## src/rtl/clearable_array_pkg.sv

```systemverilog
// Shared types for the clearable array: sequencer state encoding.
// Used by clear_sequencer and clearable_array.
package clearable_array_pkg;

  typedef enum logic {
    IDLE  = 1'b0,
    CLEAR = 1'b1
  } state_e;

endpackage

```

## src/rtl/clearable_array_clear_sequencer.sv

```systemverilog
// Clear sweep sequencer: owns the IDLE/CLEAR FSM and the sweep counter.
// Emits busy plus a zeroing write enable/address for the storage.
module clear_sequencer
  import clearable_array_pkg::*;
#(
  parameter int index = 3
) (
  input  logic             clk,
  input  logic             rst,
  input  logic             flush_req,
  output logic             busy,
  output logic             clr_we,
  output logic [index-1:0] clr_addr
);

  state_e           state_q;
  state_e           state_d;
  logic [index-1:0] cnt_q;
  logic [index-1:0] cnt_d;

  always_ff @(posedge clk) begin
    if (rst) begin
      state_q <= CLEAR;
      cnt_q   <= '0;
    end else begin
      state_q <= state_d;
      cnt_q   <= cnt_d;
    end
  end

  always_comb begin
    state_d = state_q;
    cnt_d   = cnt_q;
    unique case (state_q)
      IDLE: begin
        if (flush_req) begin
          state_d = CLEAR;
          cnt_d   = '0;
        end
      end
      CLEAR: begin
        cnt_d = cnt_q + 1'b1;
        // Last entry cleared: stop instead of wrapping
        if (cnt_q == '1) begin
          state_d = IDLE;
        end
      end
      default: begin
        state_d = CLEAR;
        cnt_d   = '0;
      end
    endcase
  end

  // Reset counts as a sweep in progress but never writes
  assign busy     = rst | (state_q == CLEAR);
  assign clr_we   = ~rst & (state_q == CLEAR);
  assign clr_addr = cnt_q;

endmodule

```

## src/rtl/clearable_array.sv

```systemverilog
// Bit-maskable register array with a self-timed zeroing sweep.
// Define CLEARABLE_ARRAY_BYPASS_EN to forward same-cycle writes to dataout.
module clearable_array
  import clearable_array_pkg::*;
#(
  parameter int width = 1,
  parameter int index = 3
) (
  input  logic             clk,
  input  logic             rst,
  input  logic             load,
  input  logic [index-1:0] rindex,
  input  logic [index-1:0] windex,
  input  logic [width-1:0] datain,
  input  logic [width-1:0] wmask,
  input  logic             flush_req,
  output logic [width-1:0] dataout,
  output logic             busy
);

  localparam int DEPTH = 1 << index;

  logic [width-1:0] mem_q [DEPTH];

  logic             clr_we;
  logic [index-1:0] clr_addr;

  logic             wr_en;
  logic [index-1:0] wr_addr;
  logic [width-1:0] wr_data;
  logic [width-1:0] merged;
  logic             user_we;
  logic [width-1:0] rd_data;

  clear_sequencer #(
    .index (index)
  ) u_seq (
    .clk       (clk),
    .rst       (rst),
    .flush_req (flush_req),
    .busy      (busy),
    .clr_we    (clr_we),
    .clr_addr  (clr_addr)
  );

  assign merged  = (mem_q[windex] & ~wmask)
                 | (datain & wmask);
  assign user_we = load & ~busy;

  always_comb begin
    wr_en   = 1'b0;
    wr_addr = windex;
    wr_data = merged;
    if (clr_we) begin
      wr_en   = 1'b1;
      wr_addr = clr_addr;
      wr_data = '0;
    end else if (user_we) begin
      wr_en = 1'b1;
    end
  end

  always_ff @(posedge clk) begin
    if (wr_en) begin
      mem_q[wr_addr] <= wr_data;
    end
  end

  always_comb begin
    rd_data = mem_q[rindex];
`ifdef CLEARABLE_ARRAY_BYPASS_EN
    if (user_we && (rindex == windex)) begin
      rd_data = merged;
    end
`endif
    dataout = busy ? '0 : rd_data;
  end

endmodule

```

## config.mk

```make
export PLATFORM = ihp-sg13g2
export DESIGN_NAME = clearable_array
export DESIGN_NICKNAME = d
export VERILOG_FILES = /design/src/rtl/clearable_array_pkg.sv /design/src/rtl/clearable_array_clear_sequencer.sv /design/src/rtl/clearable_array.sv
export SDC_FILE = /design/constraint.sdc
export NUM_CORES = 1
export LEC_CHECK = 0
export ABC_AREA = 1
export BUFFER_PORTS_ARGS = -buffer_cell sg13g2_buf_2
export CAP_MARGIN = 20
export CORE_AREA = 20 20 83 86
export CTS_BUF_LIST = sg13g2_buf_8
export DETAILED_ROUTE_END_ITERATION = 16
export DIE_AREA = 0 0 103 106
export PLACE_DENSITY_LB_ADDON = 0.3
export SETUP_SLACK_MARGIN = 0.1
export SLEW_MARGIN = 20
export SYNTH_ARGS = -nofsm -noshare
export SYNTH_HDL_FRONTEND = slang
export SYNTH_SLANG_ARGS = --single-unit
```

## constraint.sdc

```tcl
create_clock -name clk -period 1.3 [get_ports clk]
set_input_delay 0.13 -clock clk [delete_from_list [all_inputs] [get_ports clk]]
set_output_delay 0.13 -clock clk [all_outputs]
set_load 0.005 [all_outputs]
```

==> results of run 1 <==
## through the flow
| stage | setup WS (ps) | power [mW] |
|---|---|---|
| finish | 289.4 | 1.005 |
| global route | 158.3 | 1.055 |
| CTS | 245.2 | 1.015 |
| detailed placement | 256.7 | 0.7497 |
| global placement | 294.5 | 0.7470 |
| floorplan | 374.5 | 0.7032 |
## metal layers
| layer | vias to the layer above | share of wire [%] | GRT usage, % |
|---|---|---|---|
| Metal1 | 445 | - | - |
| Metal3 | 7 | 43 | 6.122 |
| Metal2 | 323 | 56 | 10.53 |
| Metal5 | - | 0 | 0 |
| Metal4 | 0 | 0.65 | 0 |
## worst paths after layout
check,from,to,slack [ps],cells after the start
setup / recovery,u_seq.state_q,mem_q[6],290,8
hold / removal,rst,u_seq.clr_addr[2],180,2
setup reg to reg,u_seq.state_q,mem_q[6],290,8
hold reg to reg,u_seq.clr_addr[2],u_seq.clr_addr[2],320,2
## sequential cells by signal, indices dropped and copies added (netlist names)
name            count
mem_q               8
u_seq.clr_addr      3
u_seq.state_q       1
## layout by cell type, fill, tap and decap left out
cell / Yosys / layout
nor2_1: 11 / 11
o21ai_1: 19 / 19
a22oi_1: 2 / 2
inv_8: 1 / 1
tiehi: 1 / 12
a21o_1: 1 / 1
nand3_1: 17 / 17
nand2b_2: 1 / 1
nand2_2: 6 / 6
a21oi_1: 7 / 7
buf_2: 0 / 13
nand2b_1: 1 / 1
mux2_1: 1 / 1
buf_8: 0 / 3
nand2_1: 22 / 22
dfrbpq_2: 0 / 1
dfrbpq_1: 12 / 11
inv_1: 18 / 18
## worst max-delay path, cell delays in order (launching register included)
cell	delay, ps
dfrbpq_2	220
nand2_2	100
nand2_1	50
o21ai_1	100
inv_1	90
nand2_2	80
nor2_1	80
nand3_1	90
nand2_1	60
## cell type report
type,instances,area (um2)
Fill cell,241,2021
Multi-Input combinational cell,88,771.1
Sequential cell,12,589.7
Timing Repair Buffer,13,117.9
Inverter,19,116.1
Tie cell,12,87.09
Clock buffer,3,70.76
## power by group through the flow
stage               combinational (mW)  clock (mW)  sequential (mW)
global route                     0.157       0.281            0.617
CTS                              0.135       0.269            0.611
finish                           0.136       0.260            0.609
floorplan                        0.106           0            0.597
global placement                 0.132           0            0.615
detailed placement               0.134           0            0.615
## logic make-up after synthesis
logic type	share of synthesized area (%)
AOI/OAI and AO/OA	17.88
buffers and inverters	9.604
DFF	38.90
muxes	1.201
other	0.4802
and+or+nand+nor	31.93
## cells in the mapped netlist, types with 2 or more instances
master | count | area [um2]
a21oi_1 | 7 | 63.50
a22oi_1 | 2 | 21.70
buf_4 | 2 | 29.03
dfrbpq_1 | 12 | 587.9
inv_1 | 18 | 97.98
nand2_1 | 22 | 159.7
nand2_2 | 6 | 65.32
nand3_1 | 17 | 154.2
nor2_1 | 11 | 79.83
o21ai_1 | 19 | 172.4
==> metrics.cfg, run 1 <==
[floorplanning]
dieArea_um2 = 10920
rows = 16
nWellTaps = 0
num_io_pins = 14
fp.dieH_um = 106
start_util_pct = 40.05
dieWidth_um = 103
core_um2 = 3774

[synth]
ys.warnings.count = 1
ys_types = 16
postSynthCellCount = 122
synth-main-ff-cell = dfrbpq_1
synth-seq-cells = 12
yosysSeqAreaShare_pct = 38.90
avgSynthCellArea_um2 = 12.39
syn_area_um2 = 1511

[critical_path]
worstPathRequired_ps = 1310
start_kind = register
critPathKind = reg2reg
end_kind = register
cp_max_fo = 8
cp.arrival_ps = 1020

[pwr]
vdd_drop_max_mv = 6.158
powerDensity_nw_per_um2 = 573.4
power_frac_comb_pct = 13.5
leakagePower_nw = 130.7
pwr-share-seq_pct = 60.6
clock_power_share_pct = 25.9
p_switching_uw = 206.0
p_sw_share_pct = 20.49
p_int_uw = 798.9

[route]
viasPerCell = 5.272
drt_iter0_drc = 69
route.detailed.drc = 0
route.metal3.wl_um = 1194
drt-total-wl_um = 2776
first_pass_iters = 4
drtAntennaViolNets = 0
metal2Wirelength_um = 1563
via_count = 775
wl_metal4_um = 18
post_drt_wl_per_cell_um = 18.88

[sta]
fin_hold_ws_ps = 180.2
fmax_mhz = 989.5
drv_fanout = 0
maxSlewViolCount = 0
max_slew_margin_pct = 86.66
rsz0062_at_grt = no
tns_ps = 0
finalHoldViolCount = 0
period_minus_slack_ps = 1011
clock_skew_ps = 0.4277
setup_violations = 0
timing.final.crit_share_pct = 77.74
worst_pin_slew_ps = 334.6

[clock_tree]
cts_tree = done
worstSkewPairLatency_ps = 130
clkSinkCount = 12
cts.reportedPaths.clkPinSlew_ps = 30
root_buffer = buf_8
holdBufCountCts = 0
cts-resized-gates = 0
cts_made_buffers = 3
ctsHtreeMaxLevel = 1
clk_path_buf_depth = 2
cts_setup_buffers = 0

[run_status]
status = finished, final reports clean

[finish]
diodes = 0
drive_gt1_share_pct = 17.01
layout.cells.non_filler = 147
syn2layout_area_growth_pct = 15.97
post-route-cell-area_um2 = 1753
postLayoutCoreUtil_pct = 46.44
nNetsFinal = 161

[placement]
gp_congestion = 0.4954
dp.cells = 144
placed_cell_area_um2 = 1680
dp_hpwl_um = 2331
portBuffers = 13

[global_routing]
antenna_found_initial = 0
grt_overflow = 0
grt_use_total_pct = 3.998
grt_pass1_wl_um = 4780
grt_pass1_vias = 809
grt_max_degree = 9

[worst_hold_path]
hp-class = in2reg

[run]
drv_cap = 0

Note: power is estimated with default switching activity, not from simulation.
==> run 2: changes to the inputs <==
Settings changed: ABC_AREA 1 to 0.
Clock period 1.3 ns to 0.9 ns, I/O delays scaled along.
==> metrics.cfg, run 2 <==
[critical_path]
end_kind = register
critPathKind = reg2reg
cp_max_fo = 4  ; -4
cp.arrival_ps = 1090  ; +70 ps
start_kind = register
worstPathRequired_ps = 900  ; -410 ps

[finish]
syn2layout_area_growth_pct = 35.49
drive_gt1_share_pct = 28.40  ; +11 points
top_register = mem_q
diodes = 0  ; unchanged
final_common_cell = buf_2
postLayoutCoreUtil_pct = 60.38  ; +14 points
largest_reg_flops = 8  ; unchanged
nNetsFinal = 182  ; +13%
final_cell_mix = buf_2 (22), buf_1 (20), o21ai_1 (12), tiehi (12), nand2b_1 (10)

[sta]
setup_slack_ps = -183.4  ; -472.8 ps
tns_ps = -996.9  ; -996.9 ps
rsz0062_at_grt = yes
max_slew_margin_pct = 90.90  ; +4.2 points
drv_fanout = 0  ; unchanged
setup_violations = 8  ; +8
fmax_mhz = 923.0  ; -6.7%
maxSlewViolCount = 0  ; unchanged
period_minus_slack_ps = 1083  ; +72.81 ps
timing.final.crit_share_pct = 120.4  ; +43 points
clock_skew_ps = 4.889  ; +4.461 ps
worst_pin_slew_ps = 228.1  ; -106.5 ps
finalHoldViolCount = 0  ; unchanged

[floorplanning]
fp.dieH_um = 106  ; unchanged
nWellTaps = 0  ; unchanged
rows = 16  ; unchanged
num_io_pins = 14  ; unchanged
dieWidth_um = 103  ; unchanged
core_um2 = 3774  ; unchanged
start_util_pct = 44.57  ; +4.5 points
dieArea_um2 = 10920  ; unchanged

[global_routing]
antenna_found_initial = 0  ; unchanged
grt_overflow = 0  ; unchanged
grt_pass1_wl_um = 6012  ; +26%
grt_pass1_vias = 1000  ; +24%
grt_use_total_pct = 5.000  ; +1.0 points
grt_max_degree = 9  ; unchanged

[clock_tree]
worstSkewPairLatency_ps = 130  ; about the same
ctsHtreeMaxLevel = 1  ; unchanged
cts_made_buffers = 3  ; unchanged
clk_path_buf_depth = 2  ; unchanged
root_buffer = buf_8
cts_tree = done
cts.reportedPaths.clkPinSlew_ps = 30  ; about the same
holdBufCountCts = 0  ; unchanged
clkSinkCount = 12  ; unchanged

[worst_hold_path]
hp-class = in2reg

[pwr]
vdd_drop_max_mv = 5.102  ; -17%
powerDensity_nw_per_um2 = 623.7  ; +8.8%
leakagePower_nw = 106.2  ; -19%

[synth]
synth-main-ff-cell = dfrbpq_1
synth_common_cells = dfrbpq_1 (12), o21ai_1 (12), nand2b_1 (10)
ys_types = 26  ; +10
synth_top_area_share_pct = 34.95  ; -3.9 points
synth_top_area_cell = dfrbpq_1
ys.warnings.count = 1  ; unchanged
postSynthCellCount = 109  ; -11%
synthTopCellsByArea = dfrbpq_1 (35%), mux2_1 (7.6%), o21ai_1 (6.5%)
synth-seq-cells = 12  ; unchanged
avgSynthCellArea_um2 = 15.43  ; +25%
yosysSeqAreaShare_pct = 34.95  ; -3.9 points
syn_area_um2 = 1682  ; +11%

[route]
via_count = 1006  ; +30%
post_drt_wl_per_cell_um = 23.40  ; +24%
drtAntennaViolNets = 0  ; unchanged
drt-total-wl_um = 3955  ; +42%
viasPerCell = 5.953  ; +13%
first_pass_iters = 4  ; unchanged
route.detailed.drc = 0  ; unchanged
drt_iter0_drc = 74  ; +7.2%

[run]
drv_cap = 0  ; unchanged

[placement]
portBuffers = 13  ; unchanged
post-place-ws_ps = -147.5  ; -404.2 ps
dp_hpwl_um = 2991  ; +28%
gp_congestion = 0.4923  ; -0.63%

[run_status]
status = finished with violations
violations = negative setup slack

==> run 2: cell types whose count changed after synthesis, sizes merged, moves of 5 or more <==
cell / before / now
nand2b: 2 / 10
nor3: 0 / 5
a221oi: 0 / 7
nand2: 28 / 4
nand3: 17 / 0
mux2: 1 / 8
o21ai: 19 / 12
inv: 19 / 8
nor2b: 0 / 6
==> run 2: final timing paths <==
path	end	start	slack (ps)	cells past startpoint
worst max-delay path	mem_q[5]	u_seq.state_q	-180	6
worst min-delay path	u_seq.clr_addr[0]	rst	180	3
worst max register to register	mem_q[5]	u_seq.state_q	-180	6
worst min register to register	mem_q[7]	mem_q[7]	330	2
==> run 2: cell type report <==
class / instances / area [um2]
tie: 12 / 87.09
timing repair buffer: 47 / 453.6
fill: 214 / 1495
inverter: 8 / 48.99
clock inverter: 1 / 5.443
clock buffer: 3 / 70.76
multi-input combinational: 86 / 1020
sequential: 12 / 593.3
==> run 2: critical path, cell delays in order (launching register included) <==
cell,delay (ps)
dfrbpq_2,200
buf_8,80
nand3b_1,180
buf_2,130
a21oi_2,80
and4_2,220
o21ai_1,80
==> run 2: layer usage <==
layer	track usage, %	share of wire (%)	wire length [um]	vias up
Metal4	0.2299	3.5	139	0
Metal5	0	0	0	-
Metal1	-	-	-	511
Metal3	7.604	42	1667	25
Metal2	13.01	54	2148	470
==> run 2: repair_timing <==
item,4_1_cts,5_1_grt
endpoints found under the setup margin,10,12
pin swaps,7,6
setup buffers,4,3
resized for setup,17,9
==> run 2: kinds of logic (layout without fill, tap and decap cells) <==
kind of cell / after synthesis / in the layout / synth area share, %
DFF: 12 / 12 / 34.95
and+or+nand+nor: 44 / 44 / 24.38
AOI/OAI and AO/OA: 32 / 32 / 20.82
muxes: 10 / 10 / 13.27
other: 1 / 12 / 0.4315
buffers and inverters: 10 / 59 / 6.149
==> run 2: report_power, final <==
part	total, mW	internal, mW	switching, mW
Combinational	0.254	0.133	0.121
Clock	0.390	0.249	0.141
Sequential	0.777	0.760	0.0169
==> run 2: stage by stage <==
stage	instances	hold slack [ps]	power (mW)	instance area [um2]
after floorplan	120	142.7	0.9082	1764
after global placement	158	305.9	0.9990	2045
after detailed placement	158	322.5	1.007	2045
after CTS	166	183.9	1.412	2205
after global routing	169	189.4	1.473	2279
final	169	180.0	1.421	2279
